`config.mk`:
```
export PLATFORM = asap7
export DESIGN_NAME = mem_arbiter
export DESIGN_NICKNAME = d
export VERILOG_FILES = /design/src/rtl/mem_arbiter.sv
export SDC_FILE = /design/constraint.sdc
export NUM_CORES = 1
export LEC_CHECK = 0
export BUFFER_PORTS_ARGS = -buffer_cell BUFx2_ASAP7_75t_R
export CORE_MARGIN = 0.5
export CORE_UTILIZATION = 37
export CORNER = BC
export CTS_CLUSTER_DIAMETER = 30
export DETAILED_ROUTE_END_ITERATION = 10
export PLACE_DENSITY = 0.84
export SKIP_LAST_GASP = 1
export SLEW_MARGIN = 20
export SYNTH_ARGS = -nofsm -noshare
export SYNTH_HDL_FRONTEND = slang
export SYNTH_SLANG_ARGS = --single-unit
```
`constraint.sdc`:
```
# times in ps, capacitances in fF
create_clock -name w_clk -period 195 [get_ports w_clk]
set_input_delay 19.5 -clock w_clk [delete_from_list [all_inputs] [get_ports w_clk]]
set_output_delay 19.5 -clock w_clk [all_outputs]
set_load 1 [all_outputs]
```
`src/rtl/mem_arbiter.sv`:
```
// mem_arbiter
//   Two-port arbiter in front of a single-port synchronous data memory.
//   Port A (core MEM stage) normally wins. Port B (loader/debug host) is
//   protected from starvation by a denial counter, and can take exclusive
//   back-to-back ownership with b_lock for a bounded burst.
//
// Ports
//   w_clk, w_rst                  clock, synchronous active-high reset
//   a_req/a_we/a_addr/a_wdata     port A request (write when a_we=1)
//   a_gnt                         port A accepted this cycle
//   a_rvalid/a_rdata              port A read response, one cycle after grant
//   b_*                           port B, same meaning as port A
//   b_lock                        port B requests exclusive ownership
//   mem_addr/mem_we/mem_wdata     memory command (from the granted port)
//   mem_rdata                     memory read data, one cycle after address
//   a_stall_cnt                   saturating count of denied A cycles
//
// state    | meaning
// ---------+--------------------------------------------------------------
// ST_ARB   | normal arbitration, A first unless B has hit the starve limit
// ST_LOCK  | B owns the memory; A blocked while b_lock stays high
// ST_YIELD | one cycle after a full burst; A has absolute priority
module mem_arbiter #(
   parameter int STARVE_LIMIT = 4,
   parameter int MAX_BURST    = 16
) (
   input  logic        w_clk,
   input  logic        w_rst,
   input  logic        a_req,
   input  logic        a_we,
   input  logic [11:0] a_addr,
   input  logic [31:0] a_wdata,
   output logic        a_gnt,
   output logic        a_rvalid,
   output logic [31:0] a_rdata,
   input  logic        b_req,
   input  logic        b_we,
   input  logic [11:0] b_addr,
   input  logic [31:0] b_wdata,
   input  logic        b_lock,
   output logic        b_gnt,
   output logic        b_rvalid,
   output logic [31:0] b_rdata,
   output logic [11:0] mem_addr,
   output logic        mem_we,
   output logic [31:0] mem_wdata,
   input  logic [31:0] mem_rdata,
   output logic [15:0] a_stall_cnt
);

   localparam int SW = (STARVE_LIMIT < 1) ? 1 : $clog2(STARVE_LIMIT + 1);
   localparam int BW = (MAX_BURST < 1) ? 1 : $clog2(MAX_BURST + 1);

   typedef enum logic [1:0] {ST_ARB, ST_LOCK, ST_YIELD} state_t;

   state_t        state, state_nxt;
   logic [SW-1:0] starve_cnt;
   logic [BW-1:0] burst_cnt, burst_nxt;
   logic          starved;
   logic          arb_a, arb_b;
   logic          a_rv_q, b_rv_q;

   assign starved = b_req && (starve_cnt == SW'(STARVE_LIMIT));
   assign arb_a   = a_req && !starved;
   assign arb_b   = b_req && !arb_a;

   always_comb begin
      a_gnt     = 1'b0;
      b_gnt     = 1'b0;
      state_nxt = state;
      burst_nxt = burst_cnt;
      if (!w_rst) begin
         case (state)
            ST_LOCK: begin
               if (b_lock) begin
                  // With b_req low the lock still holds and A stays blocked.
                  b_gnt = b_req;
                  if (b_req) begin
                     burst_nxt = burst_cnt + 1'b1;
                     if (burst_nxt == BW'(MAX_BURST))
                        state_nxt = ST_YIELD;
                  end
               end else begin
                  // Lock released: this cycle is arbitrated as ARB.
                  a_gnt     = arb_a;
                  b_gnt     = arb_b;
                  state_nxt = ST_ARB;
                  burst_nxt = '0;
               end
            end
            ST_YIELD: begin
               a_gnt     = a_req;
               b_gnt     = b_req && !a_req;
               state_nxt = ST_ARB;
               burst_nxt = '0;
            end
            default: begin
               a_gnt = arb_a;
               b_gnt = arb_b;
               if (arb_b && b_lock) begin
                  burst_nxt = BW'(1);
                  state_nxt = (MAX_BURST <= 1) ? ST_YIELD : ST_LOCK;
               end
            end
         endcase
      end
   end

   always_ff @(posedge w_clk) begin
      if (w_rst) begin
         state       <= ST_ARB;
         starve_cnt  <= '0;
         burst_cnt   <= '0;
         a_stall_cnt <= '0;
         a_rv_q      <= 1'b0;
         b_rv_q      <= 1'b0;
      end else begin
         state     <= state_nxt;
         burst_cnt <= burst_nxt;
         if (!b_req || b_gnt)
            starve_cnt <= '0;
         else if (starve_cnt != SW'(STARVE_LIMIT))
            starve_cnt <= starve_cnt + 1'b1;
         if (a_req && !a_gnt && (a_stall_cnt != 16'hFFFF))
            a_stall_cnt <= a_stall_cnt + 16'd1;
         a_rv_q <= a_gnt && !a_we;
         b_rv_q <= b_gnt && !b_we;
      end
   end

   // Gating with w_rst hides a response to a read granted just before reset.
   assign a_rvalid  = a_rv_q && !w_rst;
   assign b_rvalid  = b_rv_q && !w_rst;
   assign a_rdata   = mem_rdata;
   assign b_rdata   = mem_rdata;

   assign mem_addr  = b_gnt ? b_addr  : a_addr;
   assign mem_wdata = b_gnt ? b_wdata : a_wdata;
   assign mem_we    = (a_gnt && a_we) || (b_gnt && b_we);

endmodule

```
# After elaboration in Yosys (flattened, before gate mapping)
# Cells that the tools add are included.
dict set report totals {
  ff_bits 28
  latchBits 0
  ramBits 0
  romBits 0
  in_bits 127
  out_inout_bits 129
  wordCells 61
  mem_count 0
}
dict set report classes {
  n_addsub 3
  n_mul 0
  n_div 0
  n_lt_le_gt_ge 0
  n_eq_ne 8
  n_shift 0
  mux 17
  n_bitwise 0
  reduce_logical 27
}
# cell n
set ops {}
lappend ops {{32-bit two-way mux} 1}
lappend ops {{16-bit by 1-bit adder with 16-bit output, second input constant} 1}
lappend ops {{16-bit inequality test, second input constant} 1}
lappend ops {{5-bit two-way mux} 3}
lappend ops {{1-bit logical AND} 13}
lappend ops {{12-bit two-way mux} 1}
lappend ops {{5-bit case mux with 2 select lines} 1}
lappend ops {{3-bit inequality test, second input constant} 3}
lappend ops {{1-bit logical NOT} 8}
lappend ops {{2-bit two-way mux} 4}
lappend ops {{5-bit by 1-bit adder with 5-bit output, second input constant} 1}
lappend ops {{5-bit == test, second input constant} 1}
lappend ops {{1-bit two-way mux} 4}
lappend ops {{1-bit case mux with 2 select lines} 2}
lappend ops {{2-bit case mux with 2 select lines} 1}
lappend ops {{3-bit by 1-bit adder with 3-bit output, second input constant} 1}
lappend ops {{3-bit == test, second input constant} 1}
lappend ops {{3-bit AND reduction} 1}
lappend ops {{3-bit nonzero test} 1}
lappend ops {{2-bit by 1-bit == test with 1-bit output, second input constant} 1}
lappend ops {{2-bit == test, second input constant} 1}
lappend ops {{1-bit logical OR} 2}
lappend ops {{2-bit AND reduction} 1}
lappend ops {{2-bit OR reduction} 1}

# Logic depth before layout (Yosys ltp)
# Gate-level depths: netlist of the first run.
dict set report depth {
  ltp_word 11
  ltp_mapped 7
  mapped_depth_nobuf 6
}

# Worst setup path before layout of the first run
# OpenSTA, ideal clock, no wires.
dict set report synth_path {
  kind {register -> output}
  startpoint {reg starve_cnt[0]}
  endpoint {out mem_addr[10]}
  t_arrival_ps 191.9
  required_time_ps 175.5
  setup_slack_ps -16.4
  stages_incl_launch_ff 8
  cell_sequence {DFFHQNx1 -> NAND2x1 -> OR3x1 -> AOI22x1 -> BUFx2 -> BUFx2 -> OA211x2 -> AO21x1}
}
dict set report synth_between {
  elab_chain_cells 10
}
# element line_no
set synth_lines {}
lappend synth_lines {{start, declared} 57} ;# logic [SW-1:0] starve_cnt;
lappend synth_lines {{start signal, assigned} 123} ;# starve_cnt <= starve_cnt + 1'b1;
lappend synth_lines {{3-bit == test *} 63} ;# assign starved = b_req && (starve_cnt == SW'(STARVE_LIMIT));
lappend synth_lines {{1-bit logical AND *} 63}
lappend synth_lines {{1-bit logical NOT *} 64} ;# assign arb_a = a_req && !starved;
lappend synth_lines {{1-bit logical AND *} 64}
lappend synth_lines {{1-bit logical NOT *} 65} ;# assign arb_b = b_req && !arb_a;
lappend synth_lines {{1-bit logical AND *} 65}
lappend synth_lines {{1-bit two-way mux} 75} ;# if (b_lock) begin
lappend synth_lines {{1-bit case mux with 2 select lines *} 73} ;# case (state)
lappend synth_lines {{1-bit two-way mux *} 72} ;# if (!w_rst) begin
lappend synth_lines {{12-bit two-way mux *} 137} ;# assign mem_addr = b_gnt ? b_addr : a_addr;
lappend synth_lines {{end, declared} 44} ;# output logic [11:0] mem_addr,
# Every way passes the cells marked *; elsewhere a longest branch is shown, timed or not.

# Worst setup path after layout of the first run
dict set report layout_path {
  startpoint {reg starve_cnt[0]}
  endpoint {out mem_wdata[26]}
}
dict set report layout_between {
  elab_chain_cells 10
}
# element line_no
set layout_lines {}
lappend layout_lines {{3-bit == test *} 63}
lappend layout_lines {{1-bit logical AND *} 63}
lappend layout_lines {{1-bit logical NOT *} 64}
lappend layout_lines {{1-bit logical AND *} 64}
lappend layout_lines {{1-bit logical NOT *} 65}
lappend layout_lines {{1-bit logical AND *} 65}
lappend layout_lines {{1-bit two-way mux} 75}
lappend layout_lines {{1-bit case mux with 2 select lines *} 73}
lappend layout_lines {{1-bit two-way mux *} 72}
lappend layout_lines {{32-bit two-way mux *} 138} ;# assign mem_wdata = b_gnt ? b_wdata : a_wdata;
lappend layout_lines {{end, declared} 46} ;# output logic [31:0] mem_wdata,
# Marks and branches as above.

==> impl_results.md, run 1 <==
- Status: finished with violations
- Failing checks: setup timing
- Die height: 11.1 µm
- CP arrival: 225 ps
- Syn Std Cell Area: 37.9 µm²
- Die W: 11.1 µm
- Crit-path slowest cell: DFFHQNx1
- Net Count, Synth: 476
- CP Depth: 7
- Post-synthesis xor/xnor area fraction: 0.846%
- Compound-Gate Fraction of Synth Area: 40.6%
- Hold WC Path Type: primary input to register
- Vias in the first global route: 3604
- Beginning of the critical path: starve_cnt[0]
- Terminus of the critical flop-to-flop path: a_stall_cnt[6]
- TritonCTS Buffers: 3
- Setup violators final: 50
- Worst path bufs/invs: 2
- Placed insts: 533
- Starting Density: 37.8%
- IR drop worst, VDD: 4060 µV
- Drt total wl: 1050 µm
- Crit path time final: 245 ps
- Slew Limit Fails: 0
- Clock Latency Late Sink: 39 ps
- CTS HTree Levels: 1
- Synth top area share: 21.5%
- Placed cell area: 49.0 µm²
- Worst R2R Setup Slack: -3 ps
- Worst hold slack: 3.74 ps
- Initial DRC Count: 81
- Crit start category: register
- DR WL/cell: 1.91 µm
- Final instance area: 50.5 µm²
- Global-route usage over all layers: 9.62%
- Unique masters post-synth: 35
- LEAKAGE: 34.1 nW
- #FFs+latches synth: 28
- Antenna diodes: 0
- DR vias/cell: 6.85
- FMAX: 4.08 GHz
- MaxCap Viol Count: 0
- Most frequent cells in the layout: 163 x BUFx2, 57 x AO21x1, 56 x OA211x2, 40 x BUFx3, 28 x DFFHQNx1
- Critical Path RT: 176 ps
- Ratio of cells with drive above 1 in the final layout: 63.2%
- DPL Wire Length: 807 µm
- Simple-Gate Fraction of Synth Area: 16.4%
- Yosys Warn Count: 1
- Commonest non-fill, non-tap cell in the layout: BUFx2
- Synth area leaders: DFFHQNx1 22%, OA211x2 17%, BUFx2 17%, AO21x1 13%, INVx1 2.9%
- Sequential element share of the synthesized area: 21.5%
- Actual slew at the worst max-slew pin: 60.2 ps
- Main combinational cell family by area after synthesis: compound AO/OA/AOI/OAI gates
- CP max FO: 17
- First-pass GRT wire length: 1600 µm
- Core area: 100 µm²
- Root buffer cell: BUFx2
- Final worst setup slack: -49.8 ps
- Site Rows: 37
- Die area: 124 µm²
- Critical path endpoint category: output port
- Clock Skew: 3.71 ps
- CTS tree: done
- Gr ovfl total: 0
- Post-DRT Antenna Nets: 0
- Setup Crit Path Kind: register to output port
- Syn_area_per_cell: 0.109 µm²
- Critical path endpoint: mem_wdata[26]
- Remaining DRCs: 0
- Adder-Cell Fraction of Synth Area: 0%
- Cell type with the highest aggregate area in the netlist: DFFHQNx1
- # IOs: 256
- Pin count of the biggest net entering global routing: 36
- Async SR Flop Fraction: 0%
- Final Hold Fails: 0
- Reg2Reg Depth: 6
- Tcrit/Tclk final: 126%
- Drt pass-1 iters: 2
- Pre-CTS WS: -5.91 ps
- Layout fillers: 504
- Cell Pwr Density: 10800 mW/mm²
- Unrepaired setup endpoints after global routing: true
- PortBufs: 159
- Slowest cell delay on critical path: 46 ps
- Max Buffers Root-to-Sink: 2
- Fin cells: 547
- Primary FF master, synth: DFFHQNx1
- Via count: 3746
- Cells after Synth: 349
- Slew HR: 81.2%
- Crit-path cells: NAND2x1 > OR3x1 > AOI22x1 > BUFx4 > OA211x2 > AO21x1 > BUFx2
- FF-to-FF Start: a_stall_cnt[7]
- GPL Wtd Cong: 0.574
- Clock Sink Count: 28
- Top Family by Delay on Critical Path: compound AO/OA/AOI/OAI gates
- Fin util: 50.3%
- Area Overhead vs Synth: 33.1%
- Nets: 601
- Worst-path clk slew: 36 ps
-- power by group --
| part | switching, W | total (W) | internal [W] |
|---|---|---|---|
| clock network | 0.0000676 | 0.000101 | 0.0000335 |
| registers | 0.00000465 | 0.000226 | 0.000221 |
| logic | 0.0000922 | 0.000219 | 0.000126 |
| total | 0.000165 | 0.000546 | 0.000381 |
-- layer usage --
metal	GRT usage, %	routed length, µm	up-vias	part of all wire [%]
M1	-	-	1433	-
M2	19.7	331	1845	32
M3	19.6	496	288	47
M4	3.08	139	135	13
M5	3.65	67	41	6.4
M6	1.29	11	4	1.1
M7	0	0	-	0
-- Yosys cell counts (all sizes together) (2+ instances only) --
cell type / count
BUF: 90
AO21: 58
OA211: 56
DFFHQN: 28
INV: 26
AND3: 12
OR3: 11
NOR2: 9
OAI21: 8
OA21: 7
OR4: 7
NAND2: 6
AOI21: 5
NOR3: 5
OR2: 4
AND2: 3
AO31: 3
NAND3: 2
-- layout make-up --
class	instances	area, µm²	share of cell area, %
inverter	26	1.15	2.28
timing repair buffer	210	16.6	32.9
tap	74	2.16	4.27
clock buffer	4	0.335	0.664
multi-input combinational	205	22.1	43.7
sequential	28	8.16	16.2
-- what timing repair did --
action | 4_1_cts | 5_1_grt
resized for setup | 7 | 6
pin swaps | 3 | 7
gates cloned | 1 | 2
setup endpoints to repair | 51 | 54
setup buffers | 4 | 2
hold endpoints to repair | 2 | 0
hold buffers | 3 | 0
-- stage by stage --
stage,power (W),setup TNS [ps]
after floorplan,0.000383,-43.0
after global placement,0.000443,-2.46
after detailed placement,0.000445,-18.3
after CTS,0.000543,-1924
after global routing,0.000561,-2604
final,0.000546,-2148
-- worst min-delay path by stage --
stage,startpoint,to,cells past startpoint
after floorplan,b_we,b_rv_q,1
after global placement,b_we,b_rv_q,2
after detailed placement,b_we,b_rv_q,2
after CTS,a_we,a_rv_q,4
after global routing,a_we,a_rv_q,4
final,a_we,a_rv_q,4
-- sequential cells by signal, summed over array words and instances, names as in the netlist --
name and flops:
a_stall_cnt 16, burst_cnt 5, starve_cnt 3, state 2, a_rv_q 1, b_rv_q 1
-- worst reg2reg max path, stage by stage, from the launching register on --
cell and delay (ps):
DFFHQNx1 44, OR5x1 38, OR4x2 39, BUFx3 18, OA21x2 19, NAND3x1 14, AND3x1 19
-- cells by family after synthesis --
kind of cell / Yosys count
compound gates: 142
buf+inv: 116
simple gates: 61
flops: 28
xor+xnor: 2
Power figures use the tool's default switching activity.
==> run 2, diff against run 1 <==
--- a/config.mk
+++ b/config.mk
@@ -7,11 +7,11 @@
 export LEC_CHECK = 0
 export BUFFER_PORTS_ARGS = -buffer_cell BUFx2_ASAP7_75t_R
 export CORE_MARGIN = 0.5
-export CORE_UTILIZATION = 37
+export CORE_UTILIZATION = 44
 export CORNER = BC
 export CTS_CLUSTER_DIAMETER = 30
 export DETAILED_ROUTE_END_ITERATION = 10
-export PLACE_DENSITY = 0.84
+export PLACE_DENSITY = 0.93
 export SKIP_LAST_GASP = 1
 export SLEW_MARGIN = 20
 export SYNTH_ARGS = -nofsm -noshare
==> constraint.sdc (replaced) <==
# times in ps, capacitances in fF
create_clock -name w_clk -period 315 [get_ports w_clk]
set_input_delay 31.5 -clock w_clk [delete_from_list [all_inputs] [get_ports w_clk]]
set_output_delay 31.5 -clock w_clk [all_outputs]
set_load 1 [all_outputs]
==> run 2 against run 1 <==
  * The run now ends clean
  * Clock skew rose by 0.15 ps
  * Clock-buffer cell count unchanged
  * Die area down 15%
  * Design area fell by 9.5%
  * Non-clock buffer count shrank 46
  * Clock power shrank 38%
  * Combinational power fell by 45%
  * Worst hold slack better by 2.0 ps
  * Sequential share of layout area increased by 1.7 points
  * Sequential power shrank 37%
  * Via count decreased by 5.2%
  * Cell count down 9.5%
  * Critical endpoint is now mem_addr[7]
  * Largest power group unchanged
==> impl_results.md, run 2 (synthesis gave the netlist of run 1 again) <==
- Beginning of the critical path: starve_cnt[0] (unchanged)
- DR WL/cell: 1.95 µm (was 1.91 µm)
- Starting Density: 44.8% (was 37.8%)
- M3 WL post-DR: 435 µm (was 496 µm)
- TNS Setup: 0 ps (was -2148 ps)
- Drt pass-1 iters: 2 (unchanged)
- Max reg flops: 16 (unchanged)
- Root buffer cell: BUFx2 (unchanged)
- Drt total wl: 963 µm (was 1050 µm)
- Core area: 84.8 µm² (was 100 µm²)
- Cell Pwr Density: 7090 mW/mm² (was 10800 mW/mm²)
- Placed cell area: 45.3 µm² (was 49.0 µm²)
- Crit-path cells: NAND2x1 > OR3x1 > AOI22x1 > BUFx4 > OA211x2 > AO21x1 > BUFx2 (unchanged)
- DPL Wire Length: 766 µm (was 807 µm)
- Ratio of cells with drive above 1 in the final layout: 58.8% (was 63.2%)
- Clock Skew: 3.87 ps (was 3.71 ps)
- Slew Limit Fails: 0 (unchanged)
- Final instance area: 45.7 µm² (was 50.5 µm²)
- MaxCap Viol Count: 0 (unchanged)
- Critical path endpoint category: output port (unchanged)
- Crit-path slowest cell: DFFHQNx2 (was DFFHQNx1)
- Via count: 3550 (was 3746)
- Crit start category: register (unchanged)
- CTS tree: done (unchanged)
- Clock Latency Late Sink: 39 ps (about the same)
- Status: finished, final reports clean (was finished with violations)
- GPL Wtd Cong: 0.559 (was 0.574)
- TritonCTS Buffers: 3 (unchanged)
- Die area: 106 µm² (was 124 µm²)
- # IOs: 256 (unchanged)
- Area Overhead vs Synth: 20.5% (was 33.1%)
- Worst path bufs/invs: 2 (unchanged)
- Final Hold Fails: 0 (unchanged)
- Post-DRT Antenna Nets: 0 (unchanged)
- IR drop worst, VDD: 2300 µV (was 4060 µV)
- Max Buffers Root-to-Sink: 2 (unchanged)
- Remaining DRCs: 0 (unchanged)
- Gr ovfl total: 0 (unchanged)
- Hold Crit Start: a_we (unchanged)
- Most frequent cells in the layout: 163 x BUFx2, 58 x AO21x1, 56 x OA211x2, 27 x DFFHQNx1, 25 x INVx1 (was 163 x BUFx2, 57 x AO21x1, 56 x OA211x2, 40 x BUFx3, 28 x DFFHQNx1)
- CP arrival: 283 ps (was 225 ps)
- Post-CTS Setup Bufs: 0 (was 4)
- Die height: 10.3 µm (was 11.1 µm)
- First-pass GRT wire length: 1520 µm (was 1600 µm)
- Clock Sink Count: 28 (unchanged)
- Nets: 555 (was 601)
- Tcrit/Tclk final: 99.8%
- FF-to-FF Start: state[0] (was a_stall_cnt[7])
- Wire length on M2: 326 µm (was 331 µm)
- LEAKAGE: 27.6 nW (was 34.1 nW)
- Unrepaired setup endpoints after global routing: false (was true)
- Setup Crit Path Kind: register to output port (unchanged)
- Vias in the first global route: 3481 (was 3604)
- M4 WL: 114 µm (was 139 µm)
- Setup violators final: 0 (was 50)
- Hold WC Path Type: primary input to register (unchanged)
- FMAX: 3.18 GHz
- Top Family by Delay on Critical Path: compound AO/OA/AOI/OAI gates (unchanged)
- Largest register by flop count: a_stall_cnt (unchanged)
- DR vias/cell: 7.17 (was 6.85)
- Site Rows: 34 (was 37)
- Global-route usage over all layers: 10.6% (was 9.62%)
- Worst-path clk slew: 36 ps (about the same)
- Antenna diodes: 0 (unchanged)
- Die W: 10.3 µm (was 11.1 µm)
- Initial DRC Count: 128 (was 81)
- Slew HR: 55.1% (was 81.2%)
- CP max FO: 47 (was 17)
- Pin count of the biggest net entering global routing: 48 (was 36)
- Actual slew at the worst max-slew pin: 144 ps (was 60.2 ps)
- Commonest non-fill, non-tap cell in the layout: BUFx2 (unchanged)
- PortBufs: 159 (unchanged)
- CTS HTree Levels: 1 (unchanged)
- Crit path time final: 314 ps
- Slowest cell delay on critical path: 56 ps (was 46 ps)
- Critical Path RT: 284 ps (was 176 ps)
- Largest regs: a_stall_cnt x16, burst_cnt x5, starve_cnt x3 (unchanged)
## run 2: area by class of cell
class | instances | area [µm²]
clock buffers | 4 | 0.335
fillers | 455 | 39.1
inverters | 26 | 1.15
multi-input cells | 205 | 22.0
flip-flops and latches | 28 | 8.18
repair buffers | 164 | 12.1
well taps | 68 | 1.98
## run 2: worst min-delay path, cell delays in order
cell   delay [ps]
BUFx2          12
OR4x1          11
INVx1           5
## run 2: power by group
group	internal (W)	switching, W	total (W)	leakage, nW
registers	0.000137	0.00000458	0.000142	4.65
clock network	0.0000208	0.0000417	0.0000625	0.217
logic	0.0000668	0.0000528	0.000120	22.7
total	0.000225	0.0000991	0.000324	27.6
## run 2: per-layer routing
metal  share of wire, %  track usage (%)  vias to the layer above
M1                    -                -                     1341
M6                 0.93             1.31                        4
M2                   34             22.0                     1751
M3                   45             20.3                      271
M7                    0                0                        -
M4                   12             4.24                      150
M5                  7.9             4.75                       33
## run 2: stage by stage
stage	total power, W	util, %	cells	setup slack [ps]	hold WS (ps)
floorplan	0.000235	-	349	91.6	27.9
global placement	0.000264	53.4	490	38.5	38.4
detailed placement	0.000266	53.4	490	36.6	39.6
CTS	0.000324	53.9	495	10.3	5.85
global route	0.000332	53.9	495	2.31	4.83
finish	0.000324	53.9	495	0.610	5.76
## run 2: what timing repair did
item | in CTS | in global routing
hold buffers | 1 | 0
setup endpoints to repair | 0 | 19
endpoints found under the hold margin | 1 | 0
gates resized for setup | 0 | 2
## run 2: final timing paths
path	end	slack, ps	cells past startpoint
worst max-delay path	mem_addr[7]	0.6	7
worst min-delay path	a_rv_q	6	3
worst max register to register	burst_cnt[1]	78	5
worst min register to register	a_stall_cnt[15]	42	1
==> run 3, diff against run 2 <==
--- a/config.mk
+++ b/config.mk
@@ -11,7 +11,8 @@
 export CORNER = BC
 export CTS_CLUSTER_DIAMETER = 30
 export DETAILED_ROUTE_END_ITERATION = 10
-export PLACE_DENSITY = 0.93
+export GPL_TIMING_DRIVEN = 0
+export PLACE_DENSITY = 0.9
 export SKIP_LAST_GASP = 1
 export SLEW_MARGIN = 20
 export SYNTH_ARGS = -nofsm -noshare
==> run 3 against run 2 <==
  * Sequential share of layout area down 3.5 points
  * Worst setup slack better by 11 ps
  * Non-clock buffer count up 150
  * Critical endpoint is now mem_wdata[1]
  * Clock power about the same
  * Power up 13%
  * Routed wire length up 19%
  * Utilization up 13 points
  * Global-route usage up 2.0 points
  * Die area unchanged
  * Cell count up 30%
  * Fmax up 3.6%
  * Clock-buffer cell count unchanged
==> impl_results.md, run 3 (synthesis gave the netlist of run 1 again) <==
- Status: finished, final reports clean (unchanged)
- Final worst setup slack: 11.4 ps (was 0.610 ps)
- DR vias/cell: 6.62 (was 7.17)
- Final instance area: 56.6 µm² (was 45.7 µm²)
- Setup Crit Path Kind: register to output port (unchanged)
- Area Overhead vs Synth: 49.2% (was 20.5%)
- Nets: 705 (was 555)
- Antenna diodes: 0 (unchanged)
- Clock Latency Late Sink: 39 ps (about the same)
- Placed insts: 640 (was 490)
- Final Hold Fails: 0 (unchanged)
- DR WL/cell: 1.77 µm (was 1.95 µm)
- Starting Density: 44.8% (unchanged)
- Placed cell area: 56.2 µm² (was 45.3 µm²)
- Clock Skew: 3.58 ps (was 3.87 ps)
- LEAKAGE: 34.5 nW (was 27.6 nW)
- Crit path time final: 304 ps (was 314 ps)
- CTS HTree Levels: 1 (unchanged)
- Tcrit/Tclk final: 96.4% (was 99.8%)
- Core area: 84.8 µm² (unchanged)
- Max reg flops: 16 (unchanged)
- Pin count of the biggest net entering global routing: 16 (was 48)
- Root buffer cell: BUFx2 (unchanged)
- Drt total wl: 1140 µm (was 963 µm)
- Critical path endpoint category: output port (unchanged)
- Slowest cell delay on critical path: 55 ps (was 56 ps)
- DPL Wire Length: 953 µm (was 766 µm)
- Setup violators final: 0 (unchanged)
- CP max FO: 10 (was 47)
- M4 WL: 167 µm (was 114 µm)
- Global-route usage over all layers: 12.6% (was 10.6%)
- Worst path bufs/invs: 3 (was 2)
- Critical Path RT: 284 ps (about the same)
- IR drop worst, VDD: 2440 µV (was 2300 µV)
- Die height: 10.3 µm (unchanged)
- Worst R2R Setup Slack: 97 ps (was 78 ps)
- PortBufs: 223 (was 159)
- Post-DRT Antenna Nets: 0 (unchanged)
- TNS Setup: 0 ps (unchanged)
- Via count: 4267 (was 3550)
- Hold WC Path Type: primary input to register (unchanged)
- Most frequent cells in the layout: 315 x BUFx2, 58 x AO21x1, 56 x OA211x2, 28 x DFFHQNx1, 25 x INVx1 (was 163 x BUFx2, 58 x AO21x1, 56 x OA211x2, 27 x DFFHQNx1, 25 x INVx1)
- Clock Sink Count: 28 (unchanged)
- Pre-CTS WS: 62.4 ps (was 36.6 ps)
- Site Rows: 34 (unchanged)
- GPL Wtd Cong: 0.561 (was 0.559)
- MaxCap Viol Count: 0 (unchanged)
- Top Family by Delay on Critical Path: buffers and inverters (was compound AO/OA/AOI/OAI gates)
- Unrepaired setup endpoints after global routing: false (unchanged)
- Crit-path cells: NAND2x1 > OR3x1 > AOI22x1 > BUFx2 > BUFx2 > OA211x2 > AO21x1 > BUFx2 (was NAND2x1 > OR3x1 > AOI22x1 > BUFx4 > OA211x2 > AO21x1 > BUFx2)
- M3 WL post-DR: 530 µm (was 435 µm)
- Hold Crit Start: a_we (unchanged)
- Fin util: 66.8% (was 53.9%)
- Largest regs: a_stall_cnt x16, burst_cnt x5, starve_cnt x3 (unchanged)
- First-pass GRT wire length: 1820 µm (was 1520 µm)
- Worst-path clk slew: 36 ps (about the same)
- Largest register by flop count: a_stall_cnt (unchanged)
- Fin cells: 645 (was 495)
- Drt pass-1 iters: 3 (was 2)
- Ratio of cells with drive above 1 in the final layout: 69.3% (was 58.8%)
- Die area: 106 µm² (unchanged)
- Remaining DRCs: 0 (unchanged)
- Wire length on M2: 356 µm (was 326 µm)
- Max Buffers Root-to-Sink: 2 (unchanged)
- # IOs: 256 (unchanged)
- TritonCTS Buffers: 3 (unchanged)
- Slew HR: 81.9% (was 55.1%)
- Commonest non-fill, non-tap cell in the layout: BUFx2 (unchanged)
- Crit start category: register (unchanged)
- Sequential cell area: 8.16 µm² (was 8.18 µm²)
- Most frequent CP cell: BUFx2
- Die W: 10.3 µm (unchanged)
- Crit-path slowest cell: DFFHQNx1 (was DFFHQNx2)
- Slew Limit Fails: 0 (unchanged)
- Multi-input gate area: 22.0 µm² (unchanged)
- CTS tree: done (unchanged)
- Gr ovfl total: 0 (unchanged)
- Vias in the first global route: 4088 (was 3481)
- CP arrival: 272 ps (was 283 ps)
- Layout fillers: 459 (was 455)
- FF-to-FF Start: a_stall_cnt[0] (was state[0])
- Beginning of the critical path: starve_cnt[0] (unchanged)
- FMAX: 3.29 GHz (was 3.18 GHz)
- Initial DRC Count: 129 (was 128)
- Cell Pwr Density: 6480 mW/mm² (was 7090 mW/mm²)
- Actual slew at the worst max-slew pin: 58.1 ps (was 144 ps)
run 3: changes by cell type in the layout (fill, tap and decap cells not counted), sizes merged:
cell and change:
BUF +150
run 3: stage by stage:
| stage | total power, W | hold WS [ps] |
|---|---|---|
| after floorplan | 0.000235 | 27.9 |
| after global placement | 0.000307 | 38.5 |
| after detailed placement | 0.000309 | 39.2 |
| after CTS | 0.000367 | 4.42 |
| after global routing | 0.000377 | 4.16 |
| final | 0.000367 | 4.59 |
run 3: worst reg2reg max path, stage delays in order, from the launching register on:
cell and delay [ps]:
DFFHQNx1 49, OR3x1 23, BUFx2 22, OR4x1 29
BUFx6f 17, OA211x2 30, NAND3x2 17, AND3x2 22
run 3: metal layers:
metal / global-route usage [%] / vias up / share of wire [%]
M1: - / 1642 / -
M2: 27.7 / 2061 / 31
M3: 24.9 / 417 / 46
M4: 3.60 / 147 / 15
M5: 5.53 / 0 / 7.7
M6: 0 / 0 / 0
M7: 0 / - / 0
run 3: cell type report:
type / instances / share of cell area [%]
tap: 68 / 3.50
buffer: 90 / 11.7
timing repair buffer: 224 / 28.9
inverter: 26 / 2.04
sequential: 28 / 14.4
clock buffer: 4 / 0.593
multi-input combinational: 205 / 38.8
run 3: where the power goes:
part	switching [W]	total, W	internal, W
sequential	0.00000268	0.000140	0.000137
clock	0.0000419	0.0000626	0.0000208
combinational	0.0000674	0.000165	0.0000971
run 3: worst paths after layout:
kind	endpoint	cells after the start
max	mem_wdata[1]	8
min	a_rv_q	3
min reg2reg	a_stall_cnt[15]	1
max reg2reg	a_stall_cnt[9]	7
run 3: what timing repair did:
item,CTS,global route
hold endpoints to repair,1,0
hold buffers,1,0
setup endpoints to repair,0,0
setup buffers,0,0
resized for setup,0,0
